==> src/rtl/mips_fetch_pkg.sv <==
// Shared types and constants for the MIPS instruction-fetch stage.
package mips_fetch_pkg;

  typedef enum logic [1:0] {
    S_IDLE  = 2'd0,
    S_FETCH = 2'd1,
    S_HOLD  = 2'd2,
    S_DRAIN = 2'd3
  } fetch_state_t;

  localparam logic [1:0]  SEL_BRANCH = 2'b00;
  localparam logic [1:0]  SEL_JUMP   = 2'b01;
  localparam logic [1:0]  SEL_JR     = 2'b10;
  localparam logic [1:0]  SEL_RSVD   = 2'b11;  // decoded as jr

  localparam logic [31:0] NOP_INSTR  = 32'h0000_0000;
  localparam logic [31:0] PC_INC     = 32'd4;

  // One IF/ID-shaped entry: used for the stall hold buffer.
  typedef struct packed {
    logic [31:0] instr;
    logic [31:0] pc;
  } ifid_t;

endpackage

==> src/rtl/mips_target_calc.sv <==
// Combinational redirect target: branch, jump, jr (reserved sel acts as jr).
module mips_target_calc
  import mips_fetch_pkg::*;
(
  input  logic [1:0]  sel,
  input  logic [31:0] base,
  input  logic [15:0] imm16,
  input  logic [25:0] addr26,
  input  logic [31:0] reg_val,
  output logic [31:0] target
);

  logic [31:0] base4;
  logic [31:0] br_off;

  assign base4  = base + PC_INC;
  assign br_off = {{14{imm16[15]}}, imm16, 2'b00};

  // Select the target; all adds wrap mod 2^32, jr keeps its low bits as-is.
  always_comb begin
    target = reg_val;
    unique case (sel)
      SEL_BRANCH: target = base4 + br_off;
      SEL_JUMP:   target = {base4[31:28], addr26, 2'b00};
      default:    target = reg_val;
    endcase
  end

endmodule

==> src/rtl/mips_fetch_stage.sv <==
// MIPS fetch stage: PC, imem req/ack handshake, stall buffer, redirect drain.
module mips_fetch_stage
  import mips_fetch_pkg::*;
#(
  parameter logic [31:0] RESET_PC = 32'h0000_0000,
  parameter int          ADDR_W   = 32
) (
  input  logic              clk,
  input  logic              reset,
  output logic              imem_req,
  output logic [ADDR_W-1:0] imem_addr,
  input  logic              imem_ack,
  input  logic [31:0]       imem_rdata,
  input  logic              stall,
  input  logic              redirect_valid,
  input  logic [1:0]        redirect_sel,
  input  logic [31:0]       redirect_base,
  input  logic [15:0]       redirect_imm16,
  input  logic [25:0]       redirect_addr26,
  input  logic [31:0]       redirect_reg,
  output logic [31:0]       instruction,
  output logic [31:0]       p_count,
  output logic              if_valid
);

  fetch_state_t state, state_n;
  logic [31:0]  pc, pc_n;
  logic [31:0]  pend, pend_n;
  ifid_t        hbuf, hbuf_n;
  logic [31:0]  instr_n, pcnt_n;
  logic         vld_n;
  logic [31:0]  target;
  logic         xfer;

  mips_target_calc u_tgt (
    .sel     (redirect_sel),
    .base    (redirect_base),
    .imm16   (redirect_imm16),
    .addr26  (redirect_addr26),
    .reg_val (redirect_reg),
    .target  (target)
  );

  // Address is the live PC; PC only moves on a transfer or redirect, so it
  // stays stable while a request waits for ack.
  assign imem_addr = pc[ADDR_W-1:0];
  assign xfer      = imem_req & imem_ack;

  // State register plus all fetch-side registers, async reset.
  always_ff @(posedge clk or posedge reset) begin
    if (reset) begin
      state       <= S_IDLE;
      pc          <= RESET_PC;
      pend        <= '0;
      hbuf        <= '0;
      instruction <= NOP_INSTR;
      p_count     <= '0;
      if_valid    <= 1'b0;
    end else begin
      state       <= state_n;
      pc          <= pc_n;
      pend        <= pend_n;
      hbuf        <= hbuf_n;
      instruction <= instr_n;
      p_count     <= pcnt_n;
      if_valid    <= vld_n;
    end
  end

  // Next-state and datapath control; redirect outranks stall in every state.
  always_comb begin
    state_n  = state;
    pc_n     = pc;
    pend_n   = pend;
    hbuf_n   = hbuf;
    instr_n  = instruction;
    pcnt_n   = p_count;
    vld_n    = if_valid;
    imem_req = (state == S_FETCH) || (state == S_DRAIN);

    if (redirect_valid) begin
      // Flush IF/ID and drop anything sitting in the hold buffer.
      vld_n   = 1'b0;
      instr_n = NOP_INSTR;
      hbuf_n  = '0;
      unique case (state)
        S_FETCH: begin
          if (xfer) pc_n = target;        // returned word is dropped
          else begin
            pend_n  = target;             // must finish the open request first
            state_n = S_DRAIN;
          end
        end
        S_DRAIN: begin
          if (imem_ack) begin
            pc_n    = target;
            state_n = S_FETCH;
          end else pend_n = target;       // newest redirect wins
        end
        default: begin                    // IDLE, HOLD: no request in flight
          pc_n    = target;
          state_n = S_FETCH;
        end
      endcase
    end else begin
      unique case (state)
        S_IDLE: state_n = S_FETCH;
        S_FETCH: begin
          if (xfer) begin
            pc_n = pc + PC_INC;
            if (stall) begin
              // Decode can't take it: park the word and stop requesting.
              hbuf_n  = '{instr: imem_rdata, pc: pc};
              state_n = S_HOLD;
            end else begin
              instr_n = imem_rdata;
              pcnt_n  = pc;
              vld_n   = 1'b1;
            end
          end else if (!stall) begin
            vld_n = 1'b0;                 // bubble while memory is busy
          end
        end
        S_HOLD: begin
          if (!stall) begin
            instr_n = hbuf.instr;
            pcnt_n  = hbuf.pc;
            vld_n   = 1'b1;
            state_n = S_FETCH;
          end
        end
        S_DRAIN: begin
          if (imem_ack) begin
            pc_n    = pend;               // stale word discarded
            state_n = S_FETCH;
          end
        end
        default: state_n = S_IDLE;
      endcase
    end
  end

endmodule

==> config.mk <==
export PLATFORM = ihp-sg13g2
export DESIGN_NAME = mips_fetch_stage
export DESIGN_NICKNAME = d
export VERILOG_FILES = /design/src/rtl/mips_fetch_pkg.sv /design/src/rtl/mips_target_calc.sv /design/src/rtl/mips_fetch_stage.sv
export SDC_FILE = /design/constraint.sdc
export NUM_CORES = 1
export LEC_CHECK = 0
export BUFFER_PORTS_ARGS = -buffer_cell sg13g2_buf_1
export CELL_PAD_IN_SITES_DETAIL_PLACEMENT = 1
export CELL_PAD_IN_SITES_GLOBAL_PLACEMENT = 1
export CORE_AREA = 22 22 254 257
export CTS_CLUSTER_DIAMETER = 50
export DETAILED_ROUTE_END_ITERATION = 10
export DIE_AREA = 0 0 276 279
export PLACE_DENSITY = 0.8
export SLEW_MARGIN = 0
export SYNTH_ARGS = -nofsm -noshare
export SYNTH_HDL_FRONTEND = slang
export SYNTH_HIERARCHICAL = 1
export SYNTH_SLANG_ARGS = --single-unit
==> constraint.sdc <==
create_clock -name clk -period 4.4 [get_ports clk]
set_input_delay 0.22 -clock clk [delete_from_list [all_inputs] [get_ports clk]]
set_output_delay 0.22 -clock clk [all_outputs]
set_load 0.02 [all_outputs]
==> results.ini, run 1 <==
[route]
wl_um=59000
vias_per_cell=6.44
first_pass_iters=5
dr_wl_metal4_um=1230
drt_iter0_drc=592
vias=12125
dr_wl_metal3_um=26200
drc=0
wl_metal2_um=31500
ant_nets=0
wl_per_cell_um=31.4

[worst_setup_path]
cp-start-kind=input pin
rr_worst_depth=8
end_kind=register
r2r-end=p_count[30]
cp_data_required_time_ps=4650
reg2reg_slack_ps=2500
critPathMaxFanout=8
r2r-start=state[1]
path_class=input pin to register
arrival_ps=3300

[power]
p_seq_frac=0.530
internal_power_w=0.00429
ir_worst_vdd_mv=8.77
netSwitchingPower_w=0.00131
swShare=0.233
power_density_nw_per_um2=210
pwr-share-clk=0.290
p_comb_frac=0.179
p_leak_nw=1620

[yosys]
synth_ff_type=dfrbpq_1
synth_cells=1603
yosysUniqueCellTypes=35
netlist_area_sq_um=24000
ys_seq_area_frac=0.398
ys_warn_count=4
synth_seq_cells=195
synth_nets=1748
avgSynthCellArea_sq_um=15.0

[global_routing]
grt_pass1_wl_um=90500
overflow=0
antenna_found_initial=0
grt_max_degree=17
grt_pass1_vias=12830
grt_usage=0.0992

[sta]
fin_skew_ps=10.5
fin_hold_ws_ps=26.3
drv_fanout=1
tns_ps=0
hold_viol_final=0
worst-slew-pin-transition_ps=570
relSlewSlack=0.773
fin_crit_sh=0.693
period_needed_ps=3050
max_freq_ghz=0.328
setup_viol=0
rsz0062_at_grt=false
drv_slew=0
finalWorstSetupSlack_ps=1350

[die]
num_rows=61
die_h_um=279
fp.coreArea_sq_um=53500
start_util=0.449
io_pins=243
nWellTaps=0
dieArea_sq_um=77000
die_w_um=276

[clocking]
postCtsHoldBufs=0
cts_setup_buffers=0
cts_buffers=49
clock_latency_ps=380
cts_tree=done
cts_root_buf=buf_8
htree_levels=5
cts_resized=0
clk_pin_slew_ps=30
cts.sink_count=195
clk_path_buf_depth=3

[placement]
place_ws_ps=982
io_buffers=242
hpwl_um=48000
place_area_sq_um=25100
globalplace.congestion=0.561

[hold_path]
whs_endpoint=hbuf[33]
hp-class=input pin to register
min_from=imem_rdata[1]
whs_path_depth=3

[cells_and_area]
layout-drive-gt1-share=0.0329
nNetsFinal=2026
multi_input_area_sq_um=12400
area_growth_pct=11.2
final_cell_area_sq_um=26700
regArea_sq_um=9550
fillers=3752
num_antenna_cells=0
final_util=0.499

[run]
maxCapViolations=0

[outcome]
status=complete, but fails checks
violations=max-fanout violations

==> synth_stat cells, types with 14 or more instances <==
master | count | area [sq um]
inv_1 | 50 | 272
mux2_1 | 147 | 2670
and3_1 | 14 | 178
dfrbpq_1 | 195 | 9550
a21o_1 | 18 | 229
nand2b_1 | 27 | 245
a221oi_1 | 21 | 305
nand2_1 | 210 | 1520
buf_8 | 19 | 448
buf_2 | 64 | 581
nand3_1 | 40 | 363
o21ai_1 | 103 | 934
a22oi_1 | 46 | 499
nor2_1 | 141 | 1020
buf_1 | 84 | 610
nor3_1 | 71 | 644
xnor2_1 | 53 | 769
xor2_1 | 15 | 218
nor4_1 | 14 | 152
a21oi_1 | 133 | 1210
nor2b_1 | 29 | 263
and2_1 | 29 | 263
nand4_1 | 20 | 218
==> per-layer routing <==
layer	up-vias	GRT usage	share of wire
Metal5	-	0	0.00041
Metal4	5	0.00181	0.021
Metal3	183	0.156	0.44
Metal2	5750	0.249	0.53
Metal1	6187	-	-
==> worst max-delay path, cell delays in order <==
cell	delay (ps)
buf_1	120
and3_2	140
nor4_2	230
a221oi_1	190
or4_1	290
a22oi_1	170
a221oi_1	280
a221oi_1	480
and4_1	320
o21ai_1	100
mux2_1	150
xor2_1	100
mux2_1	110
inv_1	70
o21ai_1	150
o21ai_1	100
a22oi_1	80
==> power by group through the flow <==
stage / clock network (W) / registers (W) / logic [W]
3_3_place_gp: 0 / 0.00298 / 0.000985
6_report: 0.00162 / 0.00297 / 0.00100
4_1_cts: 0.00163 / 0.00298 / 0.00102
2_1_floorplan: 0 / 0.00306 / 0.000643
3_5_place_dp: 0 / 0.00299 / 0.00101
5_1_grt: 0.00170 / 0.00300 / 0.00110
==> logic make-up after synthesis <==
family	count (synthesis)	synth area share
buffers and inverters	224	0.0839
AO/OA/AOI/OAI	324	0.134
XOR/XNOR	68	0.0412
multiplexers	147	0.111
flip-flops	195	0.398
AND/OR/NAND/NOR	645	0.231
==> cells in the final DEF, fill, tap and decap left out, types with 29 or more instances in the layout <==
cell / count
a21oi_1: 133
and2_1: 29
nand3_1: 40
buf_1: 401
nor3_1: 71
dfrbpq_1: 195
nor2b_1: 29
nand2_1: 210
o21ai_1: 103
buf_8: 33
mux2_1: 147
xnor2_1: 53
inv_1: 53
a22oi_1: 46
nor2_1: 141
==> through the flow <==
step,total power [W],instances
after floorplan,0.00370,1603
after global placement,0.00397,1830
after detailed placement,0.00400,1830
after CTS,0.00563,1882
after global routing,0.00581,1882
final,0.00560,1882
==> how the worst max path moves through the flow <==
stage / from / endpoint / slack, ps / cells after the start
after floorplan: reset / hbuf[0] / 670 / 1
after global placement: redirect_base[2] / imem_addr[30] / 1120 / 17
after detailed placement: redirect_base[2] / imem_addr[30] / 980 / 17
after CTS: redirect_base[2] / imem_addr[30] / 1380 / 17
after global routing: redirect_base[2] / imem_addr[30] / 1040 / 17
final: redirect_base[2] / imem_addr[30] / 1350 / 17
==> layout make-up <==
type / count / area share
timing repair buffer: 401 / 0.109
sequential: 195 / 0.358
inverter: 50 / 0.0102
clock buffer: 49 / 0.0564
multi-input combinational: 1184 / 0.465
clock inverter: 3 / 0.000612
==> state kept, by name (all words and copies together), names as in the netlist <==
register and count:
hbuf 64, imem_addr 32, instruction 32, p_count 32, pend 32, state 2, if_valid 1
Power figures use the tool's default switching activity.
==> run 2, diff against run 1 <==
==> constraint.sdc (replaced) <==
create_clock -name clk -period 2.9 [get_ports clk]
set_input_delay 0.145 -clock clk [delete_from_list [all_inputs] [get_ports clk]]
set_output_delay 0.145 -clock clk [all_outputs]
set_load 0.02 [all_outputs]
==> run 2 against run 1 <==
Compared with the run above:
- the run still ends with max-fanout violations unresolved
- sequential power is 52% higher
- clock skew decreased by 3.4 ps
- sequential cell count did not move
- global-route usage up 0.49 points
- die area stayed put
- cell count rose by 3.0%
- non-clock buffer count rose by 57
- worst setup slack got worse by 1100 ps
- count of clock-buffer cells in the layout stayed put
- via count up 3.5%
- register-to-register slack worse by 1600 ps
- critical endpoint is now imem_addr[31]
- largest power group unchanged
- highest routed layer is now Metal4
==> results.ini, run 2 (synthesis results as in run 1) <==
[outcome]
violations=max-fanout violations  ; unchanged
status=complete, but fails checks  ; unchanged

[placement]
hpwl_um=49000  ; was 48000 um
place_area_sq_um=25400  ; was 25100 sq um
globalplace.congestion=0.560  ; was 0.561
dp.cells=1855  ; was 1830
io_buffers=242  ; unchanged
place_ws_ps=-67.0  ; was 982 ps

[clocking]
clock_latency_ps=370  ; was 380 ps
cts_buffers=49  ; unchanged
cts_resized=0  ; unchanged
htree_levels=5  ; unchanged
clk_pin_slew_ps=30  ; about the same
cts_root_buf=buf_8  ; unchanged
cts.sink_count=195  ; unchanged
clk_path_buf_depth=3  ; unchanged
cts_setup_buffers=0  ; unchanged
postCtsHoldBufs=32  ; was 0
cts_tree=done  ; unchanged

[power]
power_w=0.00857  ; was 0.00560 W
ir_worst_vdd_mv=9.19  ; was 8.77 mV
netSwitchingPower_w=0.00203  ; was 0.00131 W
power_density_nw_per_um2=313  ; was 210 nW/um^2
pwr-share-clk=0.289  ; was 0.290
p_leak_nw=1580  ; was 1620 nW
internal_power_w=0.00654  ; was 0.00429 W
swShare=0.237  ; was 0.233
p_seq_frac=0.527  ; was 0.530
p_comb_frac=0.183  ; was 0.179

[route]
wl_per_cell_um=31.8  ; was 31.4 um
vias_per_cell=6.47  ; was 6.44
first_pass_iters=5  ; unchanged
ant_nets=0  ; unchanged
drt_iter0_drc=783  ; was 592
vias=12552  ; was 12125
drc=0  ; unchanged
wl_um=61700  ; was 59000 um

[cells_and_area]
final_cell_area_sq_um=27400  ; was 26700 sq um
stdcell_count=1939  ; was 1882
num_antenna_cells=0  ; unchanged
final_cell_mix=buf_1 (419), nand2_1 (210), dfrbpq_1 (195)  ; was buf_1 (401), nand2_1 (210), dfrbpq_1 (195)
multi_input_area_sq_um=12400  ; unchanged
largest_reg_flops=64  ; unchanged
fillers=3741  ; was 3752
top_register=hbuf  ; unchanged
layout-drive-gt1-share=0.0361  ; was 0.0329
final_common_cell=buf_1  ; unchanged
area_growth_pct=14.2  ; was 11.2%
regArea_sq_um=9550  ; unchanged
nNetsFinal=2083  ; was 2026

[die]
nWellTaps=0  ; unchanged
die_w_um=276  ; unchanged
fp.coreArea_sq_um=53500  ; unchanged
die_h_um=279  ; unchanged
num_rows=61  ; unchanged
dieArea_sq_um=77000  ; unchanged
io_pins=243  ; unchanged
start_util=0.449  ; unchanged

[sta]
relSlewSlack=0.784  ; was 0.773
tns_ps=0  ; unchanged
hold_viol_final=0  ; unchanged
drv_fanout=1  ; unchanged
fin_skew_ps=7.10  ; was 10.5 ps
fin_crit_sh=0.900
setup_viol=0  ; unchanged
period_needed_ps=2610
drv_slew=0  ; unchanged
rsz0062_at_grt=false  ; unchanged
max_freq_ghz=0.383
worst-slew-pin-transition_ps=541  ; was 570 ps
finalWorstSetupSlack_ps=290  ; was 1350 ps

[worst_setup_path]
cp_data_required_time_ps=3140  ; was 4650 ps
arrival_ps=2850  ; was 3300 ps
critPathMaxFanout=8  ; unchanged
path_class=input pin to register  ; unchanged
end_kind=register  ; unchanged
cp-start-kind=input pin  ; unchanged

[global_routing]
grt_pass1_vias=13244  ; was 12830
overflow=0  ; unchanged
grt_pass1_wl_um=94500  ; was 90500 um
grt_max_degree=17  ; unchanged
grt_usage=0.104  ; was 0.0992
antenna_found_initial=0  ; unchanged

[hold_path]
hp-class=input pin to async pin  ; was input pin to register

[run]
maxCapViolations=0  ; unchanged

run 2: changes by cell type in the layout (fill, tap and decap cells not counted), sizes merged:
cell         delta
buf            +25
dlygate4sd3    +32
run 2: per-layer routing:
layer / part of all wire / global-route usage / routed length (um) / vias up
Metal1: - / - / - / 6310
Metal2: 0.54 / 0.266 / 33100 / 5993
Metal3: 0.43 / 0.159 / 26800 / 249
Metal4: 0.029 / 0.00334 / 1770 / 0
Metal5: 0 / 0 / 0 / -
run 2: path summary, 6_finish.rpt:
kind	depth (start not counted)	startpoint	endpoint	slack, ps
setup / recovery	19	redirect_base[2]	imem_addr[31]	290
hold / removal	2	reset	p_count[26]	30
hold reg to reg	2	pend[23]	pend[23]	290
min in group clk	3	redirect_reg[8]	pend[8]	110
max in group asynchronous	6	reset	instruction[4]	1870
setup reg to reg	8	state[0]	p_count[28]	890
run 2: critical path, cell delays in order:
cell	delay (ps)
buf_1	140
and3_2	190
buf_2	130
and4_1	280
and4_1	210
buf_1	180
nand4_1	220
nor3_1	140
a21oi_1	90
nor2_1	90
a21oi_1	50
a221oi_1	260
mux2_1	220
xnor2_1	90
a21oi_1	140
a22oi_1	100
nor2_1	70
a21oi_1	40
o21ai_1	50
run 2: final cells by class:
class,instances,area share
clock buffers,49,0.0549
multi-input cells,1184,0.453
clock inverters,3,0.000596
inverters,50,0.0100
repair buffers,458,0.133
flip-flops and latches,195,0.349
run 2: through the flow:
step           hold WS (ps)  utilization
2_1_floorplan           251            -
4_1_cts                4.03        0.512
5_1_grt                15.3        0.512
6_report               33.4        0.512
3_5_place_dp            278        0.474
3_3_place_gp            274        0.474
run 2: power by group through the flow:
stage                     Clock, W  Combinational, W  Sequential [W]
after detailed placement         0           0.00154         0.00455
after global placement           0           0.00150         0.00453
after floorplan                  0          0.000976         0.00462
final                      0.00248           0.00157         0.00452
after global routing       0.00260           0.00173         0.00456
after CTS                  0.00249           0.00159         0.00453
==> run 3, diff against run 2 <==
--- a/config.mk
+++ b/config.mk
@@ -5,13 +5,14 @@
 export SDC_FILE = /design/constraint.sdc
 export NUM_CORES = 1
 export LEC_CHECK = 0
-export BUFFER_PORTS_ARGS = -buffer_cell sg13g2_buf_1
+export ABC_AREA = 1
+export BUFFER_PORTS_ARGS = -buffer_cell sg13g2_buf_2
 export CELL_PAD_IN_SITES_DETAIL_PLACEMENT = 1
 export CELL_PAD_IN_SITES_GLOBAL_PLACEMENT = 1
-export CORE_AREA = 22 22 254 257
+export CORE_AREA = 22 22 241 244
 export CTS_CLUSTER_DIAMETER = 50
 export DETAILED_ROUTE_END_ITERATION = 10
-export DIE_AREA = 0 0 276 279
+export DIE_AREA = 0 0 263 266
 export PLACE_DENSITY = 0.8
 export SLEW_MARGIN = 0
 export SYNTH_ARGS = -nofsm -noshare
==> run 3 against run 2 <==
Compared with the run above:
- the flow still finishes with violations (max-fanout violations)
- area after synthesis shrank 13%
- die area shrank 9.2%
- via count shrank 8.4%
- register-to-register slack lost 760 ps
- sequential share of layout area grew 1.4 points
==> results.ini, run 3 <==
[sta]
hold_viol_final=0  ; unchanged
drv_slew=0  ; unchanged
period_needed_ps=2850  ; was 2610 ps
drv_fanout=1  ; unchanged
max_freq_ghz=0.351  ; was 0.383 GHz
fin_crit_sh=0.982  ; was 0.900
fin_skew_ps=8.15  ; was 7.10 ps
setup_viol=0  ; unchanged
relSlewSlack=0.775  ; was 0.784
rsz0062_at_grt=true  ; was false
worst-slew-pin-transition_ps=563  ; was 541 ps

[worst_setup_path]
r2r-start=imem_addr[3]  ; was state[0]
rr_worst_depth=18  ; was 8
critPathSlowestCell=o21ai_1  ; was and4_1
critPathMaxFanout=2  ; was 8
path_class=input pin to register  ; unchanged
r2r-end=imem_addr[31]  ; was p_count[28]
reg2reg_slack_ps=130  ; was 890 ps
crit_path_frequent_cell=buf_1  ; was a21oi_1
path_buf_inv=21  ; was 3
crit_family=buffers and inverters  ; was simple AND/OR/NAND/NOR gates
cp-start-kind=input pin  ; unchanged
end_kind=register  ; unchanged
critical-path-max-stage-delay_ps=150  ; was 280 ps
cp_data_required_time_ps=3140  ; about the same
arrival_ps=3090  ; was 2850 ps

[route]
vias=11494  ; was 12552
wl_um=53100  ; was 61700 um
drt_iter0_drc=479  ; was 783
vias_per_cell=5.83  ; was 6.47
first_pass_iters=5  ; unchanged
dr_wl_metal3_um=24100  ; was 26800 um
drc=0  ; unchanged
wl_per_cell_um=26.9  ; was 31.8 um
dr_wl_metal4_um=1050  ; was 1770 um
wl_metal2_um=27900  ; was 33100 um
ant_nets=0  ; unchanged

[placement]
place_area_sq_um=23800  ; was 25400 sq um
dp.cells=1841  ; was 1855
hpwl_um=40700  ; was 49000 um
io_buffers=242  ; unchanged
globalplace.congestion=0.578  ; was 0.560

[hold_path]
hp-class=input pin to async pin  ; unchanged

[global_routing]
grt_pass1_vias=12073  ; was 13244
antenna_found_initial=0  ; unchanged
grt_max_degree=17  ; unchanged
grt_usage=0.0967  ; was 0.104
grt_pass1_wl_um=80200  ; was 94500 um
overflow=0  ; unchanged

[die]
num_rows=58  ; was 61
io_pins=243  ; unchanged
nWellTaps=0  ; unchanged
start_util=0.434  ; was 0.449
die_w_um=263  ; was 276 um
dieArea_sq_um=70000  ; was 77000 sq um
die_h_um=266  ; was 279 um
fp.coreArea_sq_um=48000  ; was 53500 sq um

[yosys]
yosysTopAreaCellShare=0.459  ; was 0.398
synth_mux_area_frac=0.0200  ; was 0.111
synth_nets=1612  ; was 1748
yosysMostFrequentCell=dfrbpq_1  ; was nand2_1
yosysUniqueCellTypes=30  ; was 35
netlist_area_sq_um=20800  ; was 24000 sq um
avgSynthCellArea_sq_um=14.2  ; was 15.0 sq um
yosys.area.top_type=dfrbpq_1  ; unchanged
synth_ff_type=dfrbpq_1  ; unchanged
synth_seq_cells=195  ; unchanged
synth-compound-area-share=0.189  ; was 0.134
synth_cells=1467  ; was 1603
ys_seq_area_frac=0.459  ; was 0.398
synth_comb_area_leader=simple AND/OR/NAND/NOR gates  ; unchanged
netlist_top_cells_area=dfrbpq_1 (46%), o21ai_1 (8.4%), nand2_1 (6.7%)  ; was dfrbpq_1 (40%), mux2_1 (11%), nand2_1 (6.4%)
yosys-top-cells-count=dfrbpq_1 (195), o21ai_1 (194), nand2_1 (193)  ; was nand2_1 (210), dfrbpq_1 (195), mux2_1 (147)
synth-simple-area-share=0.208  ; was 0.231
yosys.area_share.xor_xnor=0.0369  ; was 0.0412
ys_warn_count=4  ; unchanged

[cells_and_area]
num_antenna_cells=0  ; unchanged
final_util=0.548  ; was 0.512
final_cell_area_sq_um=26300  ; was 27400 sq um
final_common_cell=buf_1  ; unchanged
top_register=hbuf  ; unchanged
nNetsFinal=2115  ; was 2083
stdcell_count=1971  ; was 1939
layout-drive-gt1-share=0.179  ; was 0.0361
area_growth_pct=26.3  ; was 14.2%
largest_reg_flops=64  ; unchanged
final_cell_mix=buf_1 (260), buf_2 (247), dfrbpq_1 (195)  ; was buf_1 (419), nand2_1 (210), dfrbpq_1 (195)

[clocking]
cts_root_buf=buf_8  ; unchanged
htree_levels=5  ; unchanged
cts_buffers=49  ; unchanged
clk_path_buf_depth=3  ; unchanged
cts.sink_count=195  ; unchanged
clk_pin_slew_ps=30  ; about the same
cts_tree=done  ; unchanged
clock_latency_ps=380  ; was 370 ps

[power]
power_density_nw_per_um2=419  ; was 313 nW/um^2
p_comb_frac=0.285  ; was 0.183
swShare=0.295  ; was 0.237
p_leak_nw=1310  ; was 1580 nW
pwr-share-clk=0.225  ; was 0.289
internal_power_w=0.00778  ; was 0.00654 W
power_w=0.0110  ; was 0.00857 W
p_seq_frac=0.490  ; was 0.527
netSwitchingPower_w=0.00326  ; was 0.00203 W
ir_worst_vdd_mv=5.71  ; was 9.19 mV

[outcome]
violations=max-fanout violations  ; unchanged
status=complete, but fails checks  ; unchanged

[run]
maxCapViolations=0  ; unchanged

-- run 3: changes by cell type after synthesis, sizes merged, moves of 15 or more --
cell	change
nor3	-55
nor2	-23
nand3	+62
o21ai	+91
buf	-84
and2	-15
nor4	-16
a21o	+19
mux2	-124
a221oi	-21
inv	+118
a21oi	-16
and3	-15
-- run 3: timing repair --
action                                 CTS  global route
setup endpoints to repair                1            15
endpoints found under the hold margin   33             0
setup buffers                            2            44
pin swaps                                0            29
gates resized for setup                  0            28
hold buffers                            33             0
-- run 3: kinds of logic (layout without fill, tap and decap cells) --
family / after synthesis / count (layout)
simple gates: 527 / 527
compound gates: 409 / 409
buf+inv: 260 / 764
xor+xnor: 53 / 53
mux: 23 / 23
flops: 195 / 195
-- run 3: metrics by stage --
stage | hold WS [ps] | worst slack, ps | setup TNS (ps)
global route | 72.9 | -253 | -2480
CTS | 69.5 | 141 | 0
floorplan | 244 | -49.9 | -70.0
detailed placement | 280 | -221 | -1710
global placement | 276 | -29.5 | -95.8
finish | 87.7 | 53.4 | 0
-- run 3: worst max path at each step --
stage / from / depth (start not counted) / endpoint / slack (ps)
2_1_floorplan: redirect_base[4] / 33 / imem_addr[30] / -50
3_3_place_gp: redirect_base[2] / 36 / imem_addr[31] / -30
3_5_place_dp: redirect_base[2] / 39 / imem_addr[30] / -220
4_1_cts: imem_addr[3] / 17 / imem_addr[31] / 140
5_1_grt: redirect_base[4] / 36 / imem_addr[29] / -250
6_report: redirect_base[4] / 38 / imem_addr[14] / 50
-- run 3: power groups by stage --
| stage | registers (W) | clock network, W | logic (W) |
|---|---|---|---|
| after floorplan | 0.00563 | 0 | 0.00167 |
| after global placement | 0.00540 | 0 | 0.00296 |
| after detailed placement | 0.00543 | 0 | 0.00306 |
| after CTS | 0.00541 | 0.00250 | 0.00311 |
| after global routing | 0.00550 | 0.00261 | 0.00349 |
| final | 0.00541 | 0.00248 | 0.00315 |
-- run 3: routing by layer --
| layer | up-vias | part of all wire | track usage |
|---|---|---|---|
| Metal1 | 6023 | - | - |
| Metal2 | 5296 | 0.53 | 0.237 |
| Metal3 | 173 | 0.45 | 0.158 |
| Metal4 | 2 | 0.020 | 0.00120 |
| Metal5 | - | 0.000038 | 0 |
-- run 3: cell type report --
type,count,area (sq um)
Sequential cell,195,9550
Clock inverter,3,16.3
Inverter,168,925
Timing Repair Buffer,544,4770
Multi-Input combinational cell,1012,9550
Clock buffer,49,1500
Fill cell,3384,21700
